### config.mk
export PLATFORM = asap7
export DESIGN_NAME = keypad_matrix_scanner
export DESIGN_NICKNAME = d
export VERILOG_FILES = /design/src/rtl/keypad_matrix_scanner.sv
export SDC_FILE = /design/constraint.sdc
export NUM_CORES = 1
export LEC_CHECK = 0
export BUFFER_PORTS_ARGS = -buffer_cell BUFx4_ASAP7_75t_R
export CAP_MARGIN = 5
export CORE_MARGIN = 0.75
export CORE_UTILIZATION = 55
export CORNER = WC
export DETAILED_ROUTE_END_ITERATION = 16
export GPL_TIMING_DRIVEN = 0
export MAX_ROUTING_LAYER = M5
export PLACE_DENSITY = 0.77
export SLEW_MARGIN = 20
export SYNTH_ARGS = -nofsm -noshare
export SYNTH_HDL_FRONTEND = slang
export SYNTH_SLANG_ARGS = --single-unit
### constraint.sdc
# times in ps, capacitances in fF
create_clock -name clk -period 1240 [get_ports clk]
set_input_delay 124 -clock clk [delete_from_list [all_inputs] [get_ports clk]]
set_output_delay 124 -clock clk [all_outputs]
set_load 1 [all_outputs]
### src/rtl/keypad_matrix_scanner.sv
// 4x5 matrix keypad scanner: row strobing, 2-flop column sync, scan-level
// debounce of press and release, one key_valid strobe per accepted press.
module keypad_matrix_scanner #(
  parameter int unsigned SCAN_DIV       = 10000,
  parameter int unsigned DEBOUNCE_SCANS = 20
) (
  input  logic       clk,
  input  logic       reset,
  input  logic [4:0] col_n,
  output logic [3:0] row_n,
  output logic [4:0] key_code,
  output logic       key_valid,
  output logic       key_held
);

  localparam int unsigned DIV_W = $clog2(SCAN_DIV);
  localparam int unsigned CNT_W = $clog2(DEBOUNCE_SCANS + 1);
  localparam logic [DIV_W-1:0] DIV_LAST = DIV_W'(SCAN_DIV - 1);
  localparam logic [CNT_W-1:0] CNT_MAX  = CNT_W'(DEBOUNCE_SCANS);
  localparam logic [CNT_W-1:0] CNT_ONE  = CNT_W'(1);

  typedef enum logic [1:0] {IDLE, PRESS_DB, HELD, REL_DB} state_e;

  logic [4:0]       col_meta_q, col_sync_q;
  logic [DIV_W-1:0] div_q, div_d;
  logic [1:0]       row_idx_q, row_idx_d;
  logic [3:0]       row_n_q, row_n_d;
  logic [1:0]       acc_cnt_q, acc_cnt_d;
  logic [4:0]       acc_code_q, acc_code_d;
  state_e           state_q, state_d;
  logic [4:0]       cand_q, cand_d;
  logic [CNT_W-1:0] cnt_q, cnt_d;
  logic [4:0]       key_code_q, key_code_d;
  logic             key_valid_q, key_valid_d;
  logic             key_held_q, key_held_d;

  logic [4:0]       row_hits;
  logic [1:0]       hit_n;
  logic [2:0]       hit_col;
  logic [2:0]       hit_sum;
  logic [1:0]       scan_cnt;
  logic [4:0]       scan_code;
  logic             sample, scan_done;

  // Row timing plus running contact count/code across the rows of one scan.
  // Contact count saturates at 2, which is all MULTI detection needs.
  always_comb begin
    row_hits = ~col_sync_q;
    hit_n    = 2'd0;
    hit_col  = 3'd0;
    for (int i = 0; i < 5; i++) begin
      if (row_hits[i] && (hit_n != 2'd2)) hit_n = hit_n + 2'd1;
    end
    for (int i = 4; i >= 0; i--) begin
      if (row_hits[i]) hit_col = 3'(i);
    end
    hit_sum   = 3'(acc_cnt_q) + 3'(hit_n);
    scan_cnt  = (hit_sum >= 3'd2) ? 2'd2 : hit_sum[1:0];
    scan_code = (hit_n == 2'd1) ? (5'(row_idx_q) * 5'd5 + 5'(hit_col)) : acc_code_q;
    sample    = (div_q == DIV_LAST);
    scan_done = sample && (row_idx_q == 2'd3);

    div_d      = sample ? '0 : div_q + DIV_W'(1);
    row_idx_d  = row_idx_q;
    row_n_d    = row_n_q;
    acc_cnt_d  = acc_cnt_q;
    acc_code_d = acc_code_q;
    if (sample) begin
      row_idx_d = row_idx_q + 2'd1;
      row_n_d   = {row_n_q[2:0], row_n_q[3]};
      if (scan_done) begin
        acc_cnt_d  = 2'd0;
        acc_code_d = 5'd0;
      end else begin
        acc_cnt_d  = scan_cnt;
        acc_code_d = scan_code;
      end
    end
  end

  logic [CNT_W-1:0] cnt_inc, new_cnt;
  logic             scan_single, scan_none;

  // Debounce FSM, stepped only on the scan-complete cycle.
  always_comb begin
    state_d     = state_q;
    cand_d      = cand_q;
    cnt_d       = cnt_q;
    key_code_d  = key_code_q;
    key_valid_d = 1'b0;
    key_held_d  = key_held_q;
    cnt_inc     = (cnt_q == CNT_MAX) ? cnt_q : cnt_q + CNT_ONE;
    new_cnt     = CNT_ONE;
    scan_single = (scan_cnt == 2'd1);
    scan_none   = (scan_cnt == 2'd0);

    if (scan_done) begin
      case (state_q)
        IDLE, PRESS_DB: begin
          if (scan_single) begin
            new_cnt = ((state_q == PRESS_DB) && (scan_code == cand_q)) ? cnt_inc : CNT_ONE;
            cand_d  = scan_code;
            cnt_d   = new_cnt;
            if (new_cnt >= CNT_MAX) begin
              key_code_d  = scan_code;
              key_valid_d = 1'b1;
              key_held_d  = 1'b1;
              state_d     = HELD;
            end else begin
              state_d = PRESS_DB;
            end
          end else begin
            state_d = IDLE;
          end
        end
        HELD: begin
          if (scan_none) begin
            cnt_d = CNT_ONE;
            if (CNT_ONE >= CNT_MAX) begin
              key_held_d = 1'b0;
              state_d    = IDLE;
            end else begin
              state_d = REL_DB;
            end
          end
        end
        REL_DB: begin
          if (scan_none) begin
            cnt_d = cnt_inc;
            if (cnt_inc >= CNT_MAX) begin
              key_held_d = 1'b0;
              state_d    = IDLE;
            end
          end else begin
            state_d = HELD;
          end
        end
        default: state_d = IDLE;
      endcase
    end
  end

  always_ff @(posedge clk) begin
    if (reset) begin
      col_meta_q  <= 5'h1F;
      col_sync_q  <= 5'h1F;
      div_q       <= '0;
      row_idx_q   <= 2'd0;
      row_n_q     <= 4'b1110;
      acc_cnt_q   <= 2'd0;
      acc_code_q  <= 5'd0;
      state_q     <= IDLE;
      cand_q      <= 5'd0;
      cnt_q       <= '0;
      key_code_q  <= 5'd0;
      key_valid_q <= 1'b0;
      key_held_q  <= 1'b0;
    end else begin
      col_meta_q  <= col_n;
      col_sync_q  <= col_meta_q;
      div_q       <= div_d;
      row_idx_q   <= row_idx_d;
      row_n_q     <= row_n_d;
      acc_cnt_q   <= acc_cnt_d;
      acc_code_q  <= acc_code_d;
      state_q     <= state_d;
      cand_q      <= cand_d;
      cnt_q       <= cnt_d;
      key_code_q  <= key_code_d;
      key_valid_q <= key_valid_d;
      key_held_q  <= key_held_d;
    end
  end

  assign row_n     = row_n_q;
  assign key_code  = key_code_q;
  assign key_valid = key_valid_q;
  assign key_held  = key_held_q;

endmodule

* Word-level counts from Yosys, hierarchy flattened
Cells that the tools add are included.
Storage, ports and cells: register bits after elaboration 56, input bits 7, output and inout bits 11
Cells by class: $add $sub $neg 9, multiply operators 1, $lt $le $gt $ge 3, equality and inequality tests 19, multiplexer cells 32, bitwise logic cells 4, reduce and logical (&&, ||, !) cells 17
Operators by type and width (number):
- two-way mux 5 bit | 7
- two-way mux 2 bit | 11
- inequality test 2 bit (second input constant) | 8
- two-way mux 3 bit | 5
- case mux 5 bit (3 select lines) | 1
- adder 14 x 1 -> 14 bit (second input constant) | 1
- equality test 14 bit (second input constant) | 1
- greater-or-equal comparator 5 bit (second input constant) | 2
- adder 2 x 1 -> 2 bit (second input constant) | 4
- AND reduction 4 bit | 2
- equality test 2 x 1 -> 1 bit (second input constant) | 3
- equality test 2 bit (second input constant) | 3
- logical AND 1 bit | 6
- two-way mux 1 bit | 6
- case mux 2 bit (3 select lines) | 1
- AND reduction 3 bit | 2
- AND reduction 6 bit | 1
- adder 5 x 1 -> 5 bit (second input constant) | 1
- adder 5 x 3 -> 5 bit | 1
- equality test 5 bit | 1
- equality test 5 bit (second input constant) | 1
- multiplier 2 x 3 -> 5 bit (second input constant) | 1
- inverter 5 bit | 1
- logical NOT 2 bit | 2
- 10 further kinds | 13

* Logic depth before layout (Yosys ltp)
Gate-level depths: netlist of run 1.
depth after elaboration 23, mapped depth 12, depth with buffers taken out 9

* Worst setup path after synthesis of run 1
Ideal clock, no wire load.
kind reg-to-reg, from register div_q[0], to register div_q[13], library setup time 28.1 ps, arrival time 577.1 ps, data required time 1211.9 ps, setup slack 634.7 ps, cell stages (with the launch flop) 11, period minus slack after synthesis 605.3 ps, path through DFFHQNx1 -> OR4x1 -> BUFx2 -> OR3x1 -> OR2x2 -> OR3x1 -> OR2x2 -> OR3x1 -> OR2x2 -> XOR2x2 -> AND2x2
On the way: cells in the longest elaborated chain, start to end 2, elaborated cells between the ends (all ways) 3, those cells by class add/sub (1); eq/ne (1); reduce/logical (1)
Ends and longest elaborated chain:
- start: declaration | RTL line 25 | logic [DIV_W-1:0] div_q, div_d;
- start signal: assignment | RTL line 161 | div_q <= div_d;
- parallel branches: the longest is 2 deep, another holds adder 14 x 1 -> 14 bit
Parallel ways; which one is timed is not known. A chain may end at the register's enable or synchronous reset.

* Worst setup path in the final report of run 1
from register col_sync_q[2], to register key_code_q[2] (netlist: key_code[2])
On the way: cells in the longest elaborated chain, start to end 16, elaborated cells between the ends (all ways) 26, those cells by class add/sub (4); order compare (2); eq/ne (5); mux (9); bitwise (1); reduce/logical (5)
Ends and longest elaborated chain:
- start: declaration | RTL line 24 | logic [4:0] col_meta_q, col_sync_q;
- start signal: assignment | RTL line 160 | col_sync_q <= col_meta_q;
- inverter 5 bit (*) | RTL line 48 | row_hits = ~col_sync_q;
- parallel branches: the longest is 15 deep, another holds greater-or-equal comparator 5 bit
- end signal: assignment | RTL line 169 | key_code_q <= key_code_d;
- end: declaration | RTL line 33 | logic [4:0] key_code_q, key_code_d;
Mark *: on every way between the ends.

==> results of run 1 <==
## power groups by stage
stage | clock, mW | combinational, mW | sequential [mW]
finish | 0.0196 | 0.00899 | 0.0430
global route | 0.0210 | 0.00941 | 0.0431
CTS | 0.0200 | 0.00900 | 0.0430
detailed placement | 0 | 0.00898 | 0.0446
global placement | 0 | 0.00894 | 0.0446
floorplan | 0 | 0.00761 | 0.0446
## routing by layer
layer	wire length, microns	part of all wire
M2	304	0.45
M3	328	0.48
M4	34	0.050
M5	12	0.018
M6	0	0
M7	0	0
## kinds of logic (layout without fill, tap and decap cells)
kind of cell | count (synthesis) | after routing | synth area share
AOI/OAI and AO/OA | 71 | 71 | 0.1897
xor gates and xnor gates | 13 | 13 | 0.04726
adders and majority gates | 1 | 1 | 0.002914
buffers and inverters | 68 | 93 | 0.09744
DFF | 56 | 56 | 0.3626
and+or+nand+nor | 143 | 143 | 0.3001
## registers in the layout, indices dropped and copies added, names as in the netlist
name        count
div_q          14
acc_code_q      5
cand_q          5
cnt_q           5
col_meta_q      5
col_sync_q      5
key_code        5
row_n           4
acc_cnt_q       2
row_idx_q       2
state_q         2
key_held        1
key_valid       1
## placed cells by master, fill, tap and decap left out, types with 6 or more instances in the layout
cell / synthesis / routed
DFFHQNx1: 56 / 56
INVx1: 40 / 40
NAND2x1: 34 / 34
BUFx2: 19 / 24
OR3x1: 21 / 21
AND3x1: 17 / 17
BUFx4: 0 / 17
OR2x2: 16 / 16
NOR2x1: 15 / 15
OA21x2: 14 / 14
OA211x2: 14 / 14
AO21x1: 11 / 11
AND2x2: 11 / 11
BUFx6f: 8 / 8
OR4x1: 7 / 7
XNOR2x2: 7 / 7
OAI21x1: 6 / 6
OAI22x1: 6 / 6
## final cells by class
type | count | area, sq um
Clock inverter | 3 | 0.5249
Fill cell | 424 | 30.76
Clock buffer | 5 | 0.3645
Timing Repair Buffer | 17 | 1.735
Tap cell | 66 | 1.925
Buffer | 28 | 2.639
Sequential cell | 56 | 16.33
Multi-Input combinational cell | 228 | 24.32
Inverter | 40 | 1.750
## metrics by stage
step | worst slack [ps] | utilization | power (mW)
6_report | 593.3 | 0.6171 | 0.07158
3_5_place_dp | 611.6 | 0.6061 | 0.05360
5_1_grt | 571.4 | 0.6171 | 0.07349
4_1_cts | 591.6 | 0.6171 | 0.07197
3_3_place_gp | 613.7 | 0.6061 | 0.05355
2_1_floorplan | 634.7 | - | 0.05219
## path summary, 6_finish.rpt
path	from	endpoint	slack [ps]	cells past startpoint
min reg2reg	col_meta_q[1]$_SDFF_PP1_	col_sync_q[1]$_SDFF_PP1_	55	1
max reg2reg	col_sync_q[2]$_SDFF_PP1_	key_code[2]$_SDFFE_PP0P_	593	12
max	col_sync_q[2]$_SDFF_PP1_	key_code[2]$_SDFFE_PP0P_	593	12
min	col_meta_q[1]$_SDFF_PP1_	col_sync_q[1]$_SDFF_PP1_	55	1
## worst max-delay path, stage by stage (launching register included)
cell and delay [ps]:
DFFHQNx1 99, BUFx6f 40, OR3x1 55, OR3x1 57
AND3x2 35, BUFx6f 32, OA21x2 45, XNOR2x2 45
AND3x2 49, AND5x2 67, OR2x2 38, OA211x2 40
BUFx6f 23
==> run_results.csv, run 1 <==
group,metric,value,unit
die,chipHeight,10.55,microns
pwr,power.switching,19.54,uW
synthesis,yosys.area.top_type_share,0.3626,
layout,diodes,0,
synthesis,synth_cell_types,39,
clock_tree,cts-resized-gates,0,
layout,layout.cells.non_filler,443,
clock_tree,clkTransAtPathRegs,89,ps
routing,via_count,2889,
routing,drt_first_pass_iters,4,
synthesis,yosysWarningCount,1,
sta,fin_worst_skew,13.20,ps
clock_tree,postCtsSetupBuffers,0,
sta,whs,54.60,ps
grt,first_global_vias,2702,
grt,grt_first_pass_wirelength,1.185,mm
sta,finalHoldViolCount,0,
synthesis,syn_inst,352,
clock_tree,cts_htree_levels,2,
sta,period_needed,646.7,ps
clock_tree,insertion_delay,94,ps
worst_setup_path,endpoint_kind,"register",
clock_tree,cts_tree,"built",
sta,tightestPinTransition,93.15,ps
synthesis,netlist_area,45.04,sq um
synthesis,synthTopCellsByCount,"DFFHQNx1 (56), INVx1 (40), NAND2x1 (34)",
grt,use_m3,0.1560,
die,core,80.35,sq um
sta,rsz0062_at_grt,"false",
synthesis,syn_nets,359,
pwr,seq_power_share,0.601,
sta,fmax,1.546,GHz
placed_design,io_buffers,17,
worst_setup_path,cp_data_arrival_time,720,ps
pwr,internal_power,51.35,uW
clock_tree,numCtsBuffers,5,
placed_design,placed_cell_area,48.70,sq um
routing,drc_errors,0,
synthesis,synthArstFlopShare,0,
sta,drv_slew,0,
synthesis,yosysSeqAreaShare,0.3626,
grt,gr-usage-m2,0.1967,
synthesis,ys_ff_latch,56,
synthesis,synthTopCellsByArea,"DFFHQNx1 (36%), NAND2x1 (6.6%), OR3x1 (4.1%), INVx1 (3.9%), OA211x2 (3.6%)",
synthesis,synth_top_area_cell,"DFFHQNx1",
pwr,p_sw_frac,0.2730,
pwr,powerDensity,1444,nW/um^2
die,rows,33,
worst_setup_path,cp-start-kind,"register",
routing,drt_wl_total,680,microns
pwr,combPwrFrac,0.126,
die,die_width,10.55,microns
synthesis,synth_area_per_cell,0.1279,sq um
clock_tree,clockBufferDepth,2,
layout,nets,383,
routing,avgRoutedWirePerCell,1.535,microns
die,floorplan.initialDensity,0.5605,
clock_tree,root_buffer,"BUFx2",
outcome,run_status,"completed",
layout,final_layout_size_suffix_gt1_frac,0.3528,
grt,grtUsagem4,0.01754,
grt,busiest_layer,"M2",
worst_setup_path,crit_type,"register to register",
die,ios,18,
clock_tree,cts.sinks,56,
placed_design,gp_congestion,0.6247,
sta,setup_tns,0,ps
pwr,ir_drop,0.5160,mV
worst_setup_path,critPathRequiredTime,1314,ps
layout,syn2layout_area_growth,10.10,%
routing,viasPerCell,6.521,
placed_design,placedCellCount,435,
sta,slew_headroom,0.7089,
grt,track_usage,0.1036,
routing,ant_nets,0,
hold_path,hold_path_class,"register to register",
die,die-area,111.3,sq um
placed_design,dpl.hpwl,523.6,microns
synthesis,post-synth-top-count-cell,"DFFHQNx1",
layout,final_cell_area,49.59,sq um
synthesis,synth_flop_cell,"DFFHQNx1",
job,drv_cap,0,
worst_setup_path,path_max_fanout,10,
routing,first_iter_violations,98,
pwr,p_leak,688.3,nW
clock_tree,hold_buffers,0,
sta,finalCritPeriodShare,0.5215,
sta,setup_viol,0,
grt,grt_start_max_net_pins,20,
grt,grt_overflow,0,
pwr,pwr-share-clk,0.274,
Note: power is estimated with default switching activity, not from simulation.
==> run 2, diff against run 1 <==
- clock period: 1240 -> 630 ps (I/O delays scaled with it)
==> run 2 against run 1 <==
Clock skew increased by 1.7 ps. Utilization up 3.5 points. Cell count up 6.5%. Worst setup slack got worse by 590 ps. Critical path depth shrank 1. Flip-flop and latch count unchanged. Total power increased by 100%. Clock-buffer cell count unchanged. Critical path type unchanged. Clock power up 97%. Sequential power grew 96%. First-iteration DRC count fell by 19%.
==> run_results.csv, run 2 (same netlist as run 1, synthesis figures left out) <==
group,metric,value,unit
layout,utilization,0.6518,
routing,ant_nets,0,
sta,drv_slew,0,
clock_tree,numCtsBuffers,5,
routing,via_count,3091,
clock_tree,insertion_delay,96,ps
worst_setup_path,endpoint_kind,"register",
pwr,fin_total_pwr,144.7,uW
routing,drt_first_pass_iters,4,
hold_path,hold_depth,2,
layout,syn2layout_area_growth,16.28,%
job,drv_cap,0,
layout,final_cell_mix,"DFFHQNx1 (56), BUFx2 (43), INVx1 (40), NAND2x1 (33), OR3x1 (21)",
routing,routed-wl-m4,44,microns
worst_setup_path,cpMaxStageDelayCell,"DFFHQNx1",
routing,wl_m3,381,microns
grt,first_global_vias,2812,
routing,viasPerCell,6.549,
pwr,p_leak,746.3,nW
layout,nets,412,
worst_setup_path,cp_data_arrival_time,702,ps
hold_path,min_from,"reset",
worst_setup_path,rr_worst_depth,11,
clock_tree,root_buffer,"BUFx2",
die,rows,33,
layout,largest_reg_flops,14,
pwr,powerDensity,2763,nW/um^2
outcome,run_status,"completed",
grt,track_usage,0.1087,
grt,grt_first_pass_wirelength,1.236,mm
die,die-area,111.3,sq um
sta,whs,6.104,ps
sta,tightestPinTransition,101.9,ps
worst_setup_path,crit_type,"register to register",
sta,period_needed,628.8,ps
die,die_width,10.55,microns
clock_tree,cts.sinks,56,
placed_design,preCtsSetupSlack,1.644,ps
routing,drc_errors,0,
die,floorplan.initialDensity,0.5605,
sta,worst_slack,1.160,ps
worst_setup_path,startpoint,"col_sync_q[4]$_SDFF_PP1_",
sta,finalHoldViolCount,0,
die,chipHeight,10.55,microns
placed_design,dpl.hpwl,523.6,microns
layout,final_layout_size_suffix_gt1_frac,0.4113,
layout,final_cell_area,52.37,sq um
worst_setup_path,r2r_start,"col_sync_q[4]$_SDFF_PP1_",
routing,m2_length,313,microns
worst_setup_path,critPathRequiredTime,703,ps
sta,slew_headroom,0.6815,
sta,fin_worst_skew,14.87,ps
worst_setup_path,cp-start-kind,"register",
routing,first_iter_violations,79,
sta,rsz0062_at_grt,"true",
routing,drt_wl_total,751,microns
layout,final_common_cell,"DFFHQNx1",
grt,grt_start_max_net_pins,20,
sta,setup_viol,0,
layout,diodes,0,
placed_design,gp_congestion,0.6247,
clock_tree,cts_tree,"built",
placed_design,io_buffers,17,
worst_setup_path,slowest_delay,135,ps
grt,grt_overflow,0,
pwr,ir_drop,1.017,mV
die,ios,18,
hold_path,hold_path_class,"input port to register",
placed_design,placed_cell_area,48.70,sq um
worst_setup_path,path_max_fanout,7,
clock_tree,cts_htree_levels,2,
routing,avgRoutedWirePerCell,1.591,microns
clock_tree,clockBufferDepth,2,
sta,finalCritPeriodShare,0.9982,
clock_tree,clkTransAtPathRegs,92,ps
layout,largest_register,"div_q",
die,core,80.35,sq um
worst_setup_path,cp_cell_sequence,"OR2x2, AO211x2, AND3x2, BUFx6f, OR3x1, AND5x1, AND3x4, AND5x2, OR2x2, OA211x2, BUFx6f",
sta,fmax,1.590,GHz
run 2: changes by cell type in the layout (fill, tap and decap cells not counted), sizes merged:
| cell | previous run | this run |
|---|---|---|
| BUF | 50 | 79 |
run 2: worst paths after layout:
path / endpoint / slack (ps)
worst max register to register: key_code[2]$_SDFFE_PP0P_ / 1
worst min register to register: col_sync_q[1]$_SDFF_PP1_ / 53
worst max-delay path: key_code[2]$_SDFFE_PP0P_ / 1
worst min-delay path: col_meta_q[4]$_SDFF_PP1_ / 6
run 2: critical path, delay by kind of cell (launching register included):
kind	cells	cell delay, ps
buf+inv	2	55
simple gates	7	336
compound gates	2	80
flops	1	135
run 2: metrics by stage:
| stage | instances | setup TNS, ps |
|---|---|---|
| after global routing | 472 | -30.83 |
| after global placement | 435 | 0 |
| final | 472 | 0 |
| after floorplan | 352 | 0 |
| after detailed placement | 435 | 0 |
| after CTS | 461 | 0 |
run 2: where the power goes:
part | total, mW | switching, mW | internal [mW] | leakage (nW)
registers | 0.0843 | 0.000612 | 0.0835 | 152
logic | 0.0217 | 0.0104 | 0.0108 | 585
clock network | 0.0387 | 0.0290 | 0.00968 | 10.1
total | 0.145 | 0.0400 | 0.104 | 746
run 2: per-layer routing:
metal  GRT usage  part of all wire  vias to the layer above
M1             -                 -                     1292
M2        0.2001              0.42                     1665
M3        0.1701              0.51                      123
M4       0.01754             0.059                       11
M5       0.01674             0.015                        0
M6             -                 0                        0
M7             -                 0                        -
run 2: layout make-up:
| type | instances | area [sq um] |
|---|---|---|
| clock buffer | 5 | 0.3645 |
| timing repair buffer | 48 | 4.330 |
| buffer | 26 | 2.362 |
| sequential | 56 | 16.33 |
| fill | 422 | 27.98 |
| inverter | 40 | 1.750 |
| clock inverter | 3 | 0.5249 |
| tap | 66 | 1.925 |
| multi-input combinational | 228 | 24.79 |
run 2: repair_timing:
item                       CTS  global route
resized for setup            1            13
hold buffers                 3             2
setup buffers               15            10
pin swaps                    8            22
hold endpoints to repair     3             2
gates cloned                 0             1
setup endpoints to repair    6            11
==> run 3, diff against run 2 <==
- CTS_CLUSTER_SIZE: default -> 16
- SETUP_SLACK_MARGIN: default -> 15.0
==> run 3 against run 2 <==
Register-to-register slack improved by 2 ps. Global-route usage increased by 0.12 points. Worst setup slack improved by 1.9 ps. Clock skew increased by 0.37 ps. Combinational power about the same. Utilization about the same. Total power decreased by 0.20%. Wire length increased by 0.13%. Clock power about the same. Sequential power about the same. Sequential share of layout area about the same. Clock-buffer cell count unchanged. Largest cell class unchanged. Largest power group unchanged. Highest routed layer unchanged.
==> run_results.csv, run 3 (same netlist as run 1, synthesis figures left out) <==
group,metric,value,unit
outcome,run_status,"completed",
placed_design,gp_congestion,0.6247,
worst_setup_path,cp_data_arrival_time,698,ps
sta,period_needed,627.0,ps
clock_tree,cts_htree_levels,2,
pwr,internal_power,103.9,uW
layout,syn2layout_area_growth,16.22,%
layout,largest_register,"div_q",
worst_setup_path,cpMaxStageDelayCell,"DFFHQNx1",
clock_tree,clockBufferDepth,2,
grt,grt_overflow,0,
sta,slew_headroom,0.6927,
pwr,power.switching,39.75,uW
pwr,p_sw_frac,0.2752,
placed_design,io_buffers,17,
routing,wl_m3,385,microns
placed_design,dpl.hpwl,523.6,microns
worst_setup_path,rrSetupSlack,3,ps
layout,nets,412,
hold_path,min_from,"reset",
routing,via_count,3109,
die,die_width,10.55,microns
pwr,powerDensity,2759,nW/um^2
job,drv_cap,0,
clock_tree,root_buffer,"BUFx2",
pwr,combPwrFrac,0.150,
routing,ant_nets,0,
grt,grt_first_pass_wirelength,1.247,mm
worst_setup_path,path_max_fanout,8,
die,rows,33,
pwr,seq_power_share,0.583,
layout,final_layout_size_suffix_gt1_frac,0.4089,
routing,drc_errors,0,
worst_setup_path,crit_type,"register to register",
sta,finalCritPeriodShare,0.9952,
hold_path,min_to,"col_meta_q[4]$_SDFF_PP1_",
clock_tree,clkTransAtPathRegs,92,ps
die,core,80.35,sq um
die,chipHeight,10.55,microns
die,die-area,111.3,sq um
layout,final_cell_mix,"DFFHQNx1 (56), BUFx2 (43), INVx1 (40), NAND2x1 (33), OR3x1 (21)",
grt,track_usage,0.1099,
worst_setup_path,endpoint_kind,"register",
hold_path,hold_depth,2,
routing,drt_wl_total,752,microns
clock_tree,cts.sinks,56,
sta,drv_slew,0,
grt,grt_start_max_net_pins,20,
sta,fin_worst_skew,15.23,ps
layout,final_common_cell,"DFFHQNx1",
routing,drt_first_pass_iters,4,
routing,first_iter_violations,87,
worst_setup_path,cp_cell_sequence,"BUFx6f, XNOR2x1, AOI211x1, BUFx3, OR4x1, OA21x2, XNOR2x2, AND3x4, AND5x2, BUFx3, AND2x2, OA21x2",
pwr,p_leak,745.5,nW
sta,rsz0062_at_grt,"true",
routing,viasPerCell,6.587,
clock_tree,numCtsBuffers,5,
worst_setup_path,rr_worst_depth,12,
worst_setup_path,r2r_start,"col_sync_q[2]$_SDFF_PP1_",
grt,first_global_vias,2841,
worst_setup_path,critPathRequiredTime,701,ps
routing,avgRoutedWirePerCell,1.593,microns
die,floorplan.initialDensity,0.5605,
sta,finalHoldViolCount,0,
worst_setup_path,cp-start-kind,"register",
clock_tree,insertion_delay,96,ps
worst_setup_path,r2r-end,"key_code[3]$_SDFFE_PP0P_",
routing,m2_length,315,microns
layout,utilization,0.6514,
layout,diodes,0,
sta,fmax,1.595,GHz
pwr,fin_total_pwr,144.4,uW
pwr,pwr-share-clk,0.266,
pwr,ir_drop,1.014,mV
sta,setup_viol,0,
die,ios,18,
sta,tightestPinTransition,98.32,ps
clock_tree,cts_tree,"built",
hold_path,hold_path_class,"input port to register",
routing,routed-wl-m4,39,microns
layout,largest_reg_flops,14,
worst_setup_path,slowest_delay,99,ps
## run 3: layer usage
layer	GRT usage	vias up	share of wire
M7	-	-	0
M6	-	0	0
M5	0.01674	0	0.016
M4	0.01754	19	0.052
M3	0.1726	101	0.51
M2	0.2017	1697	0.42
M1	-	1292	-
## run 3: layout make-up
class | instances | area [sq um]
Buffer | 25 | 2.289
Inverter | 40 | 1.750
Sequential cell | 56 | 16.33
Tap cell | 66 | 1.925
Timing Repair Buffer | 49 | 4.432
Fill cell | 423 | 28.01
Clock inverter | 3 | 0.5249
Clock buffer | 5 | 0.3645
Multi-Input combinational cell | 228 | 24.73
## run 3: stage by stage
stage | cells | hold WS, ps | setup TNS (ps) | setup slack (ps) | area (sq um)
final | 472 | 6.440 | 0 | 3.031 | 52.34
after global routing | 472 | 0.3508 | -23.08 | -10.36 | 52.34
after CTS | 461 | 0.2918 | 0 | 10.02 | 51.21
after detailed placement | 435 | 67.83 | 0 | 1.644 | 48.70
after global placement | 435 | 67.97 | 0 | 3.696 | 48.70
after floorplan | 352 | 67.36 | 0 | 24.72 | 45.04
## run 3: what timing repair did
item	4_1_cts	5_1_grt
hold buffers	3	2
setup buffers	18	8
pin swaps	17	7
endpoints found under the hold margin	3	2
setup endpoints to repair	9	12
cloned	0	1
resized for setup	9	7
## run 3: power groups by stage
stage	clock network, mW	logic (mW)	registers [mW]
4_1_cts	0.0393	0.0196	0.0843
6_report	0.0385	0.0217	0.0842
3_5_place_dp	0	0.0172	0.0877
2_1_floorplan	0	0.0145	0.0876
5_1_grt	0.0413	0.0225	0.0844
3_3_place_gp	0	0.0171	0.0877
## run 3: worst max-delay path, delay by kind of cell, from the launching register on
family / cells / cell delay [ps]
xor+xnor: 2 / 84
flops: 1 / 99
buf+inv: 3 / 117
compound gates: 3 / 115
simple gates: 4 / 187
## run 3: worst max-delay path by stage
stage / end / from / slack, ps
2_1_floorplan: div_q[13]$_SDFF_PP0_ / div_q[0]$_SDFF_PP0_ / 25
3_3_place_gp: key_code[2]$_SDFFE_PP0P_ / col_sync_q[2]$_SDFF_PP1_ / 4
3_5_place_dp: div_q[13]$_SDFF_PP0_ / div_q[0]$_SDFF_PP0_ / 2
4_1_cts: key_code[3]$_SDFFE_PP0P_ / col_sync_q[2]$_SDFF_PP1_ / 10
5_1_grt: key_code[3]$_SDFFE_PP0P_ / col_sync_q[0]$_SDFF_PP1_ / -10
6_report: key_code[3]$_SDFFE_PP0P_ / col_sync_q[2]$_SDFF_PP1_ / 3
